### config.mk
export PLATFORM = ihp-sg13g2
export DESIGN_NAME = hazard_control_unit_flat
export DESIGN_NICKNAME = d
export VERILOG_FILES = /design/src/rtl/hazard_control_unit_if.sv /design/src/rtl/hazard_control_unit.sv /design/src/flat_wrapper.sv
export SDC_FILE = /design/constraint.sdc
export NUM_CORES = 1
export LEC_CHECK = 0
export BUFFER_PORTS_ARGS = -buffer_cell sg13g2_buf_2
export CAP_MARGIN = 20
export CELL_PAD_IN_SITES_DETAIL_PLACEMENT = 1
export CELL_PAD_IN_SITES_GLOBAL_PLACEMENT = 2
export CORE_UTILIZATION = 35
export CTS_BUF_LIST = sg13g2_buf_8
export CTS_CLUSTER_DIAMETER = 200
export DETAILED_ROUTE_END_ITERATION = 7
export PLACE_DENSITY = 0.92
export SYNTH_ARGS = -nofsm -noshare
export SYNTH_HDL_FRONTEND = slang
export SYNTH_SLANG_ARGS = --single-unit
export TNS_END_PERCENT = 50
### constraint.sdc
create_clock -name clk_i -period 2.3 [get_ports clk_i]
set_input_delay 0.345 -clock clk_i [delete_from_list [all_inputs] [get_ports clk_i]]
set_output_delay 0.345 -clock clk_i [all_outputs]
set_load 0.01 [all_outputs]
### src/rtl/hazard_control_unit_if.sv
// rtl/hazard_control_unit_if.sv - pipeline-side signals of the hazard control unit
interface hazard_control_unit_if #(
   parameter int ADDR_WIDTH = 4,
   parameter int CNT_WIDTH  = 16
);
   logic                  de_mem_read_en_i;
   logic [ADDR_WIDTH-1:0] de_reg_dest_addr_i;
   logic                  dec_is_valid_i;
   logic [2:0]            dec_src_used_i;
   logic [ADDR_WIDTH-1:0] dec_reg_1_source_addr_i;
   logic [ADDR_WIDTH-1:0] dec_reg_2_source_addr_i;
   logic [ADDR_WIDTH-1:0] dec_reg_3_source_addr_i;
   logic                  branch_ex_i;
   logic                  branch_from_wb_i;
   logic                  stall_fetch_o;
   logic                  stall_decode_o;
   logic                  hazard_invalidate_o;
   logic                  flush_pipeline_o;
   logic [CNT_WIDTH-1:0]  stall_count_o;
   logic [CNT_WIDTH-1:0]  flush_count_o;

   modport master (
      output de_mem_read_en_i, de_reg_dest_addr_i, dec_is_valid_i, dec_src_used_i,
             dec_reg_1_source_addr_i, dec_reg_2_source_addr_i, dec_reg_3_source_addr_i,
             branch_ex_i, branch_from_wb_i,
      input  stall_fetch_o, stall_decode_o, hazard_invalidate_o, flush_pipeline_o,
             stall_count_o, flush_count_o
   );

   modport slave (
      input  de_mem_read_en_i, de_reg_dest_addr_i, dec_is_valid_i, dec_src_used_i,
             dec_reg_1_source_addr_i, dec_reg_2_source_addr_i, dec_reg_3_source_addr_i,
             branch_ex_i, branch_from_wb_i,
      output stall_fetch_o, stall_decode_o, hazard_invalidate_o, flush_pipeline_o,
             stall_count_o, flush_count_o
   );
endinterface

### src/rtl/hazard_control_unit.sv
// rtl/hazard_control_unit.sv - load-use stall, branch flush sequencing and event counters
module hazard_control_unit #(
   parameter int ADDR_WIDTH   = 4,
   parameter int FLUSH_CYCLES = 2,
   parameter int CNT_WIDTH    = 16
) (
   input  logic                  clk_i,
   input  logic                  reset_i,
   hazard_control_unit_if.slave  hz
);
   typedef enum logic {IDLE, FLUSH} state_t;

   // Cycles still to hold after the one following the request.
   localparam logic [2:0] RELOAD = (FLUSH_CYCLES > 1) ? 3'(FLUSH_CYCLES - 2) : 3'd0;

   state_t         state_q, state_d;
   logic [2:0]     flush_cnt_q, flush_cnt_d;
   logic           load_use_hit;
   logic           flush_req;
   logic           flush_active;
   logic           stall;
   logic [CNT_WIDTH-1:0] stall_count_q;
   logic [CNT_WIDTH-1:0] flush_count_q;

   always_comb begin
      load_use_hit = hz.de_mem_read_en_i & hz.dec_is_valid_i &
                     ((hz.dec_src_used_i[0] & (hz.dec_reg_1_source_addr_i == hz.de_reg_dest_addr_i)) |
                      (hz.dec_src_used_i[1] & (hz.dec_reg_2_source_addr_i == hz.de_reg_dest_addr_i)) |
                      (hz.dec_src_used_i[2] & (hz.dec_reg_3_source_addr_i == hz.de_reg_dest_addr_i)));
   end

   assign flush_req = hz.branch_ex_i | hz.branch_from_wb_i;

   always_ff @(posedge clk_i or posedge reset_i) begin
      if (reset_i) begin
         state_q     <= IDLE;
         flush_cnt_q <= 3'd0;
      end else begin
         state_q     <= state_d;
         flush_cnt_q <= flush_cnt_d;
      end
   end

   always_comb begin
      state_d     = state_q;
      flush_cnt_d = flush_cnt_q;
      case (state_q)
         IDLE: begin
            if (flush_req && (FLUSH_CYCLES > 1)) begin
               state_d     = FLUSH;
               flush_cnt_d = RELOAD;
            end
         end
         FLUSH: begin
            if (flush_req) begin
               flush_cnt_d = RELOAD;
            end else if (flush_cnt_q == 3'd0) begin
               state_d = IDLE;
            end else begin
               flush_cnt_d = flush_cnt_q - 3'd1;
            end
         end
         default: state_d = IDLE;
      endcase
   end

   // Flush wins over stall: the flush already discards the dependent instruction.
   always_comb begin
      flush_active = ~reset_i & (flush_req | (state_q == FLUSH));
      stall        = ~reset_i & load_use_hit & ~flush_active;
   end

   always_ff @(posedge clk_i or posedge reset_i) begin
      if (reset_i) begin
         stall_count_q <= '0;
         flush_count_q <= '0;
      end else begin
         if (stall && (stall_count_q != '1))
            stall_count_q <= stall_count_q + CNT_WIDTH'(1);
         if (flush_req && (flush_count_q != '1))
            flush_count_q <= flush_count_q + CNT_WIDTH'(1);
      end
   end

   assign hz.stall_fetch_o       = stall;
   assign hz.stall_decode_o      = stall;
   assign hz.hazard_invalidate_o = stall;
   assign hz.flush_pipeline_o    = flush_active;
   assign hz.stall_count_o       = stall_count_q;
   assign hz.flush_count_o       = flush_count_q;
endmodule

### src/flat_wrapper.sv
// flat-port wrapper written by rule: the top's interface ports become plain ports
module hazard_control_unit_flat 
#(
   parameter int ADDR_WIDTH   = 4,
   parameter int FLUSH_CYCLES = 2,
   parameter int CNT_WIDTH    = 16
)
  (clk_i, reset_i, hz_de_mem_read_en_i, hz_de_reg_dest_addr_i, hz_dec_is_valid_i, hz_dec_src_used_i, hz_dec_reg_1_source_addr_i, hz_dec_reg_2_source_addr_i, hz_dec_reg_3_source_addr_i, hz_branch_ex_i, hz_branch_from_wb_i, hz_stall_fetch_o, hz_stall_decode_o, hz_hazard_invalidate_o, hz_flush_pipeline_o, hz_stall_count_o, hz_flush_count_o);
  hazard_control_unit_if #(.ADDR_WIDTH(ADDR_WIDTH), .CNT_WIDTH(CNT_WIDTH)) hz_i ();
  input  logic clk_i;
  input  logic reset_i;
  input wire logic [$bits(hz_i.de_mem_read_en_i)-1:0] hz_de_mem_read_en_i;
  input wire logic [$bits(hz_i.de_reg_dest_addr_i)-1:0] hz_de_reg_dest_addr_i;
  input wire logic [$bits(hz_i.dec_is_valid_i)-1:0] hz_dec_is_valid_i;
  input wire logic [$bits(hz_i.dec_src_used_i)-1:0] hz_dec_src_used_i;
  input wire logic [$bits(hz_i.dec_reg_1_source_addr_i)-1:0] hz_dec_reg_1_source_addr_i;
  input wire logic [$bits(hz_i.dec_reg_2_source_addr_i)-1:0] hz_dec_reg_2_source_addr_i;
  input wire logic [$bits(hz_i.dec_reg_3_source_addr_i)-1:0] hz_dec_reg_3_source_addr_i;
  input wire logic [$bits(hz_i.branch_ex_i)-1:0] hz_branch_ex_i;
  input wire logic [$bits(hz_i.branch_from_wb_i)-1:0] hz_branch_from_wb_i;
  output wire logic [$bits(hz_i.stall_fetch_o)-1:0] hz_stall_fetch_o;
  output wire logic [$bits(hz_i.stall_decode_o)-1:0] hz_stall_decode_o;
  output wire logic [$bits(hz_i.hazard_invalidate_o)-1:0] hz_hazard_invalidate_o;
  output wire logic [$bits(hz_i.flush_pipeline_o)-1:0] hz_flush_pipeline_o;
  output wire logic [$bits(hz_i.stall_count_o)-1:0] hz_stall_count_o;
  output wire logic [$bits(hz_i.flush_count_o)-1:0] hz_flush_count_o;
  assign hz_i.de_mem_read_en_i = hz_de_mem_read_en_i;
  assign hz_i.de_reg_dest_addr_i = hz_de_reg_dest_addr_i;
  assign hz_i.dec_is_valid_i = hz_dec_is_valid_i;
  assign hz_i.dec_src_used_i = hz_dec_src_used_i;
  assign hz_i.dec_reg_1_source_addr_i = hz_dec_reg_1_source_addr_i;
  assign hz_i.dec_reg_2_source_addr_i = hz_dec_reg_2_source_addr_i;
  assign hz_i.dec_reg_3_source_addr_i = hz_dec_reg_3_source_addr_i;
  assign hz_i.branch_ex_i = hz_branch_ex_i;
  assign hz_i.branch_from_wb_i = hz_branch_from_wb_i;
  assign hz_stall_fetch_o = hz_i.stall_fetch_o;
  assign hz_stall_decode_o = hz_i.stall_decode_o;
  assign hz_hazard_invalidate_o = hz_i.hazard_invalidate_o;
  assign hz_flush_pipeline_o = hz_i.flush_pipeline_o;
  assign hz_stall_count_o = hz_i.stall_count_o;
  assign hz_flush_count_o = hz_i.flush_count_o;
  hazard_control_unit #(.ADDR_WIDTH(ADDR_WIDTH), .FLUSH_CYCLES(FLUSH_CYCLES), .CNT_WIDTH(CNT_WIDTH)) u_core (.clk_i(clk_i), .reset_i(reset_i), .hz(hz_i));
endmodule
==> flow_metrics.tcl, run 1 <==
set metrics [dict create \
    syn-num-nets 223 \
    ys_types 25 \
    final_max_slew_viol_count 0 \
    antenna_cells 0 \
    grt_usage_pct 5.13 \
    tap_cells 0 \
    multiInputGateArea_sq_um 1610 \
    rsz0062_at_grt "false" \
    antenna_found_initial 0 \
    root_buffer "buf_8" \
    syn_avg_cell_area_sq_um 17.5 \
    start_util_pct 37.0 \
    ios 61 \
    cap_violations 0 \
    drtIter0Drc 78 \
    dp.cells 261 \
    fp.dieW_um 134 \
    endpoint_kind "output pin" \
    gp_congestion 0.556 \
    startpoint "hz_branch_ex_i" \
    status "complete, no violations" \
    hold_viol_final 0 \
    rows 25 \
    wl_metal2_mm 3.48 \
    p_per_area_nw_per_um2 386 \
    syn_to_final_growth_pct 22.6 \
    rr_worst_depth 7 \
    cp.depth 6 \
    fp.coreArea_sq_um 9340 \
    path_cells "buf_2 -> nor3_2 -> nand4_1 -> nor4_1 -> or3_2 -> buf_2" \
    drive_gt1_share_pct 28.5 \
    route.metal4.wl_um 7 \
    r2r_slack_ns 0.77 \
    max_stage_delay_ns 0.35 \
    via_count 1491 \
    fill_cells 652 \
    crit_family "simple AND/OR/NAND/NOR gates" \
    grt_pass1_vias 1667 \
    clockBufferDepth 2 \
    vias_per_cell 5.44 \
    synth-seq-cells 36 \
    clk_latency_ns 0.16 \
    leakage_uw 0.315 \
    fmax_mhz 591 \
    rr_startpoint "u_core.state_q" \
    drtPass1Iterations 4 \
    min_path_type "flop to flop" \
    fin_crit_ns 1.69 \
    die-area_sq_um 18100 \
    syn_area_sq_um 3460 \
    slew_headroom_pct 85.4 \
    worst-path-buf-inv 2 \
    final_cell_mix "60 x buf_2, 36 x dfrbpq_1, 23 x nand2_1, 21 x xnor2_1, 16 x nor2_1" \
    layoutNonFillerInstCount 274 \
    routed_wirelength_mm 6.57 \
    yosysWarningCount 1 \
    route.detailed.drc 0 \
    grt_pass1_wl_mm 10.4 \
    critPathLaunchType "input port" \
    regArea_sq_um 1760 \
    cts_hold_buf 0 \
    synth_seq_area_share_pct 50.9 \
    crit_top_cell "buf_2" \
    arrival_ns 1.35 \
    cts-htree-levels 3 \
    critical_path_peak_fanout 6 \
    wl_per_cell_um 24.0 \
    drtAntennaViolNets 0 \
    ir_worst_vdd_v 0.00762 \
    critPathKind "input port to output pin" \
    layout_commonest_cell "buf_2" \
    post-cts-setup-buffer-count 0 \
    fin_setup_tns_ns 0 \
    worst_pin_slew_ns 0.365 \
    grt_start_max_net_pins 9 \
    hpwl_mm 5.53 \
    numCtsBuffers 9 \
    syn_inst 198 \
    cts_resized 0 \
    slowest_stage "nand4_1" \
    wl_metal3_mm 3.08 \
    overflow 0 \
    setup_viol 0 \
    numClockSinks 36 \
    clock_skew_ns 0.00180 \
    crit_end "hz_stall_fetch_o" \
    clkTransAtPathRegs_ns 0.02 \
    period_share_pct 73.6 \
    crit_required_ns 1.96 \
    io_buffers 60 \
    tritoncts "done" \
    die_h_um 134 \
    fanout_violations 0 \
    r2r_end "u_core.hz.stall_count_o[2]" \
    nets 297 \
]
-- kinds of logic after synthesis --
| kind of cell | Yosys count | synth area share, % |
|---|---|---|
| AOI/OAI and AO/OA | 9 | 2.57 |
| xor gates and xnor gates | 33 | 13.8 |
| buffers and inverters | 13 | 2.67 |
| DFF | 36 | 50.9 |
| muxes | 4 | 2.10 |
| and+or+nand+nor | 103 | 27.9 |
-- final cells by class --
type,count,share of cell area (%)
clock buffer,9,5.00
clock inverter,4,0.513
inverter,10,1.28
multi-input combinational,149,37.8
sequential,36,41.5
timing repair buffer,66,13.8
-- where the power goes --
part           internal, uW  total [uW]  switching, uW
clock                   292         456            164
combinational          97.6         193           95.0
sequential              939         989           49.8
-- state kept, by name (all words and copies together) (netlist names) --
signal / count
u_core.flush_cnt_q: 3
u_core.hz.flush_count_o: 16
u_core.state_q: 1
u_core.hz.stall_count_o: 16
-- cell usage after synthesis --
| library cell | number | area (sq um) |
|---|---|---|
| a21o_1 | 2 | 25.4 |
| a21oi_1 | 3 | 27.2 |
| and2_1 | 3 | 27.2 |
| buf_1 | 2 | 14.5 |
| buf_8 | 1 | 23.6 |
| dfrbpq_1 | 36 | 1760 |
| inv_1 | 10 | 54.4 |
| mux2_1 | 4 | 72.6 |
| nand2_1 | 23 | 167 |
| nand2b_1 | 12 | 109 |
| nand3_1 | 15 | 136 |
| nand3b_1 | 2 | 25.4 |
| nand4_1 | 3 | 32.7 |
| nor2_1 | 16 | 116 |
| nor2b_1 | 1 | 9.07 |
| nor3_1 | 13 | 118 |
| nor3_2 | 5 | 81.6 |
| nor4_1 | 3 | 32.7 |
| nor4_2 | 3 | 65.3 |
| o21ai_1 | 4 | 36.3 |
| or2_1 | 2 | 18.1 |
| or3_1 | 1 | 12.7 |
| or3_2 | 1 | 14.5 |
| xnor2_1 | 21 | 305 |
| xor2_1 | 12 | 174 |
-- metrics by stage --
stage / hold WS (ns) / setup slack (ns) / util (%) / total power [uW] / area [sq um]
after floorplan: 0.269 / 0.177 / - / 1090 / 3460
after CTS: 0.293 / 0.611 / 45.4 / 1650 / 4250
final: 0.288 / 0.607 / 45.4 / 1640 / 4250
after global routing: 0.307 / 0.502 / 45.4 / 1700 / 4250
after detailed placement: 0.286 / 0.523 / 42.9 / 1190 / 4010
after global placement: 0.281 / 0.612 / 42.9 / 1180 / 4010
-- worst min path at each step --
stage                                startpoint                          end  depth (start not counted)
global placement     u_core.hz.flush_count_o[4]   u_core.hz.flush_count_o[4]                          1
global route         u_core.hz.stall_count_o[3]   u_core.hz.stall_count_o[3]                          1
detailed placement   u_core.hz.flush_count_o[4]   u_core.hz.flush_count_o[4]                          1
finish              u_core.hz.flush_count_o[10]  u_core.hz.flush_count_o[10]                          1
floorplan                 u_core.flush_cnt_q[2]        u_core.flush_cnt_q[2]                          2
CTS                  u_core.hz.flush_count_o[5]   u_core.hz.flush_count_o[5]                          1
-- per-layer routing --
layer	vias to the layer above	global-route usage, %	share of wire [%]
Metal5	-	0	0
Metal4	0	0	0.11
Metal3	6	8.82	47
Metal2	647	12.0	53
Metal1	838	-	-
Power figures use the tool's default switching activity.
==> run 2: changes to the inputs <==
--- a/config.mk
+++ b/config.mk
@@ -9,11 +9,11 @@
 export CAP_MARGIN = 20
 export CELL_PAD_IN_SITES_DETAIL_PLACEMENT = 1
 export CELL_PAD_IN_SITES_GLOBAL_PLACEMENT = 2
-export CORE_UTILIZATION = 35
+export CORE_UTILIZATION = 31
 export CTS_BUF_LIST = sg13g2_buf_8
 export CTS_CLUSTER_DIAMETER = 200
 export DETAILED_ROUTE_END_ITERATION = 7
-export PLACE_DENSITY = 0.92
+export PLACE_DENSITY = 0.87
 export SYNTH_ARGS = -nofsm -noshare
 export SYNTH_HDL_FRONTEND = slang
 export SYNTH_SLANG_ARGS = --single-unit
==> constraint.sdc (replaced) <==
create_clock -name clk_i -period 1.4 [get_ports clk_i]
set_input_delay 0.21 -clock clk_i [delete_from_list [all_inputs] [get_ports clk_i]]
set_output_delay 0.21 -clock clk_i [all_outputs]
set_load 0.01 [all_outputs]
==> run 2 against run 1 <==
Net effect: global-route usage down 0.13 points; worst setup slack worse by 0.48 ns; critical path type is now flop to output pin; sequential share of layout area down 1.1 points.
==> flow_metrics.tcl, run 2 (same netlist as run 1, synthesis figures left out) <==
set metrics [dict create \
    status "complete, no violations" \
    grt_pass1_wl_mm 11.2 \
    min_path_type "input port to asynchronous set/reset pin" \
    tritoncts "done" \
    worst_pin_slew_ns 0.243 \
    fp.dieW_um 141 \
    cts-htree-levels 3 \
    critPathLaunchType "flop" \
    via_count 1539 \
    hold_viol_final 0 \
    slew_headroom_pct 90.3 \
    endpoint_kind "output pin" \
    die_h_um 141 \
    p_per_area_nw_per_um2 619 \
    slowest_stage "dfrbpq_1" \
    clk_latency_ns 0.17 \
    max_stage_delay_ns 0.20 \
    cap_violations 0 \
    gp_congestion 0.583 \
    final_cell_mix "62 x buf_2, 36 x dfrbpq_1, 22 x nand2_1, 21 x xnor2_1" \
    dp.cells 270 \
    route.metal4.wl_um 13 \
    intPower_uw 2180 \
    wl_metal3_mm 3.32 \
    nets 307 \
    clock_skew_ns 0.00168 \
    io_buffers 60 \
    arrival_ns 1.07 \
    top_layer_used "Metal4" \
    wl_per_cell_um 24.1 \
    grt_pass1_vias 1749 \
    antenna_cells 0 \
    regArea_sq_um 1760 \
    p_sw_share_pct 19.2 \
    power_switching_uw 520 \
    drive_gt1_share_pct 30.3 \
    crit_top_cell "buf_2" \
    fin_crit_ns 1.28 \
    overflow 0 \
    critical_path_peak_fanout 6 \
    period_share_pct 91.1 \
    numCtsBuffers 9 \
    route.detailed.drc 0 \
    wl_metal2_mm 3.51 \
    ir_worst_vdd_v 0.00549 \
    clockBufferDepth 2 \
    ios 61 \
    rr_worst_depth 8 \
    drtAntennaViolNets 0 \
    leakage_uw 0.394 \
    antenna_found_initial 0 \
    p_total_uw 2700 \
    rsz0062_at_grt "true" \
    cp.depth 6 \
    fanout_violations 0 \
    final_max_slew_viol_count 0 \
    critPathKind "flop to output pin" \
    drtIter0Drc 66 \
    path_cells "nor3_2 -> nand4_1 -> buf_2 -> nor3_1 -> or3_2 -> buf_2" \
    crit_required_ns 1.19 \
    fmax_mhz 784 \
    fp.coreArea_sq_um 10700 \
    p_seq_share_pct 60.0 \
    root_buffer "buf_8" \
    rows 27 \
    power_frac_clock_pct 28.2 \
    numClockSinks 36 \
    tap_cells 0 \
    fill_cells 762 \
    drtPass1Iterations 4 \
    routed_wirelength_mm 6.85 \
    layoutNonFillerInstCount 284 \
    grt_usage_pct 5.00 \
    vias_per_cell 5.42 \
    multiInputGateArea_sq_um 1640 \
    layout_commonest_cell "buf_2" \
    crit_family "simple AND/OR/NAND/NOR gates" \
    clkTransAtPathRegs_ns 0.03 \
    worst-path-buf-inv 2 \
    hpwl_mm 5.61 \
    start_util_pct 32.3 \
    die-area_sq_um 19800 \
    setup_viol 0 \
    p_comb_share_pct 11.9 \
    syn_to_final_growth_pct 26.0 \
    grt_start_max_net_pins 9 \
]
-- run 2: layout make-up --
type	count	area share, %
flip-flops and latches	36	40.4
inverters	10	1.37
repair buffers	76	15.2
multi-input cells	149	37.6
clock inverters	4	0.499
clock buffers	9	4.86
-- run 2: path summary, 6_finish.rpt --
check | slack (ns) | endpoint | startpoint
min in group clk_i | 0.28 | u_core.hz.flush_count_o[4] | u_core.hz.flush_count_o[4]
min reg2reg | 0.28 | u_core.hz.flush_count_o[4] | u_core.hz.flush_count_o[4]
max in group asynchronous | 0.58 | u_core.hz.stall_count_o[4] | reset_i
max reg2reg | 0.13 | u_core.hz.stall_count_o[5] | u_core.state_q
max | 0.12 | hz_hazard_invalidate_o | u_core.state_q
min | 0.26 | u_core.hz.stall_count_o[2] | reset_i
-- run 2: repair_timing --
action | in CTS | in global routing
gates resized for setup | 0 | 5
setup buffers | 0 | 1
hold buffers | 0 | 0
setup endpoints to repair | 0 | 10
-- run 2: worst register-to-register path: cells and delay by family, from the launching register on --
kind                      cells  stage delay (ns)
and+or+nand+nor               5             0.58
buffers and inverters         2             0.25
DFF                           1             0.20
xor gates and xnor gates      1             0.12
-- run 2: per-layer routing --
layer / track usage, % / up-vias
Metal4: 0 / 0
Metal3: 8.60 / 4
Metal5: 0 / -
Metal1: - / 862
Metal2: 11.7 / 673
-- run 2: power by group through the flow --
stage          sequential, uW  clock [uW]  combinational (uW)
6_report                 1620         762                 320
5_1_grt                  1640         817                 360
4_1_cts                  1620         775                 329
3_5_place_dp             1630           0                 326
3_3_place_gp             1630           0                 315
2_1_floorplan            1640           0                 142
-- run 2: stage by stage --
| step | setup WS, ns | setup TNS [ns] | hold slack, ns | cell area (sq um) | utilization [%] |
|---|---|---|---|---|---|
| 4_1_cts | 0.0535 | 0 | 0.251 | 4320 | 40.3 |
| 2_1_floorplan | 0.0290 | 0 | 0.269 | 3470 | - |
| 6_report | 0.125 | 0 | 0.258 | 4360 | 40.7 |
| 5_1_grt | -0.0197 | -0.0459 | 0.249 | 4360 | 40.7 |
| 3_5_place_dp | 0.0335 | 0 | 0.280 | 4090 | 38.1 |
| 3_3_place_gp | 0.0308 | 0 | 0.278 | 4090 | 38.1 |
==> run 3: changes to the inputs <==
--- a/config.mk
+++ b/config.mk
@@ -13,7 +13,8 @@
 export CTS_BUF_LIST = sg13g2_buf_8
 export CTS_CLUSTER_DIAMETER = 200
 export DETAILED_ROUTE_END_ITERATION = 7
-export PLACE_DENSITY = 0.87
+export GPL_TIMING_DRIVEN = 0
+export PLACE_DENSITY = 0.83
 export SYNTH_ARGS = -nofsm -noshare
 export SYNTH_HDL_FRONTEND = slang
 export SYNTH_SLANG_ARGS = --single-unit
==> run 3 against run 2 <==
Net effect: global-route usage increased by 0.19 points; clock power decreased by 0.5%; sequential power about the same; routed wire length increased by 6.2%; first-iteration DRC count increased by 50%; die area unchanged; largest cell class unchanged.
==> flow_metrics.tcl, run 3 (same netlist as run 1, synthesis figures left out) <==
set metrics [dict create \
    status "complete, no violations" \
    drive_gt1_share_pct 34.3 \
    critical_path_peak_fanout 8 \
    final_cell_mix "60 x buf_2, 35 x dfrbpq_1, 22 x nand2_1, 21 x xnor2_1, 15 x nand3_1" \
    r2r_end "u_core.hz.stall_count_o[3]" \
    vias_per_cell 5.58 \
    hold_viol_final 0 \
    via_count 1595 \
    antenna_cells 0 \
    io_buffers 60 \
    die_h_um 141 \
    final_max_slew_viol_count 0 \
    fanout_violations 0 \
    nets 309 \
    fin_crit_ns 1.32 \
    leakage_uw 0.387 \
    dp.cells 265 \
    tap_cells 0 \
    clk_latency_ns 0.17 \
    fp.dieW_um 141 \
    overflow 0 \
    ir_worst_vdd_v 0.0121 \
    die-area_sq_um 19800 \
    start_util_pct 32.3 \
    numClockSinks 36 \
    hpwl_mm 5.75 \
    drtPass1Iterations 4 \
    grt_pass1_wl_mm 11.3 \
    ios 61 \
    worst_pin_slew_ns 0.281 \
    fp.coreArea_sq_um 10700 \
    cts-htree-levels 3 \
    fmax_mhz 760 \
    cap_violations 0 \
    rr_startpoint "u_core.state_q" \
    arrival_ns 1.36 \
    grt_start_max_net_pins 9 \
    drtAntennaViolNets 0 \
    p_seq_share_pct 60.1 \
    root_buffer "buf_8" \
    grt_pass1_vias 1777 \
    syn_to_final_growth_pct 29.6 \
    fin_setup_tns_ns 0 \
    setup_viol 0 \
    rsz0062_at_grt "true" \
    gp_congestion 0.581 \
    routed_wirelength_mm 7.27 \
    critPathKind "flop to flop" \
    drtIter0Drc 99 \
    clock_skew_ns 0.00224 \
    clockBufferDepth 2 \
    layoutNonFillerInstCount 286 \
    tritoncts "done" \
    critPathLaunchType "flop" \
    r2r_slack_ns 0.08 \
    period_share_pct 94.0 \
    p_sw_share_pct 19.3 \
    power_frac_clock_pct 28.0 \
    p_per_area_nw_per_um2 603 \
    wl_per_cell_um 25.4 \
    slew_headroom_pct 88.8 \
    power_switching_uw 521 \
    fill_cells 763 \
    numCtsBuffers 9 \
    route.detailed.drc 0 \
    p_comb_share_pct 11.9 \
    min_path_type "input port to asynchronous set/reset pin" \
    crit_required_ns 1.44 \
    rows 27 \
    antenna_found_initial 0 \
    endpoint_kind "flop" \
    grt_usage_pct 5.19 \
    rr_worst_depth 10 \
    layout_commonest_cell "buf_2" \
    intPower_uw 2190 \
    clkTransAtPathRegs_ns 0.03 \
]
==> run 3: cell types whose count changed in the layout (fill, tap and decap cells not counted), moves of 2 or more <==
cell / previous run / this run
nor3_1: 12 / 7
nor3_2: 6 / 11
buf_4: 0 / 3
buf_2: 62 / 60
buf_8: 9 / 11
==> run 3: layout make-up <==
cell class	count	area [sq um]	area share (%)
Sequential cell	36	1770	39.3
Multi-Input combinational cell	149	1700	37.8
Timing Repair Buffer	75	691	15.4
Clock buffer	9	212	4.73
Inverter	10	59.9	1.33
Buffer	3	38.1	0.849
Clock inverter	4	21.8	0.485
==> run 3: worst max-delay path by stage <==
| stage | startpoint | to | depth (start not counted) |
|---|---|---|---|
| 5_1_grt | u_core.state_q | u_core.hz.stall_count_o[3] | 10 |
| 2_1_floorplan | reset_i | u_core.hz.stall_count_o[13] | 6 |
| 6_report | u_core.state_q | u_core.hz.stall_count_o[3] | 10 |
| 3_3_place_gp | reset_i | u_core.hz.stall_count_o[14] | 7 |
| 3_5_place_dp | reset_i | u_core.hz.stall_count_o[2] | 10 |
| 4_1_cts | u_core.state_q | hz_stall_decode_o | 8 |
==> run 3: metal layers <==
layer	vias up	GRT usage [%]	wire length, um
Metal5	-	0	0
Metal4	0	0.0708	131
Metal3	20	8.66	3420
Metal2	705	12.5	3720
Metal1	870	-	-
==> run 3: power by group through the flow <==
stage | logic [uW] | clock network (uW) | registers (uW)
after floorplan | 142 | 0 | 1640
after global placement | 310 | 0 | 1630
after detailed placement | 327 | 0 | 1630
after CTS | 329 | 781 | 1630
after global routing | 360 | 823 | 1640
final | 323 | 758 | 1630
==> run 3: critical path: stages, from the launching register on <==
cell      delay, ns
dfrbpq_2       0.19
nor3_2         0.08
nand4_1        0.12
buf_4          0.12
buf_1          0.08
nor3_2         0.10
nor3_2         0.08
buf_8          0.09
buf_4          0.10
nor4_2         0.11
xor2_1         0.12
==> run 3: metrics by stage <==
stage	power (uW)	hold WS [ns]	area, sq um	worst slack [ns]	utilization [%]
6_report	2710	0.261	4490	0.0836	41.8
5_1_grt	2820	0.257	4490	-0.0149	41.8
4_1_cts	2740	0.259	4370	0.000810	40.7
3_5_place_dp	1960	0.284	4060	-0.535	37.9
3_3_place_gp	1940	0.280	4010	-0.325	37.4
2_1_floorplan	1790	0.269	3470	0.0290	-
==> run 3: repair_timing <==
| item | in CTS | in global routing |
|---|---|---|
| endpoints found under the setup margin | 19 | 17 |
| resized for setup | 5 | 15 |
| setup buffers | 6 | 2 |
| hold buffers | 0 | 0 |
| pin swaps | 5 | 5 |
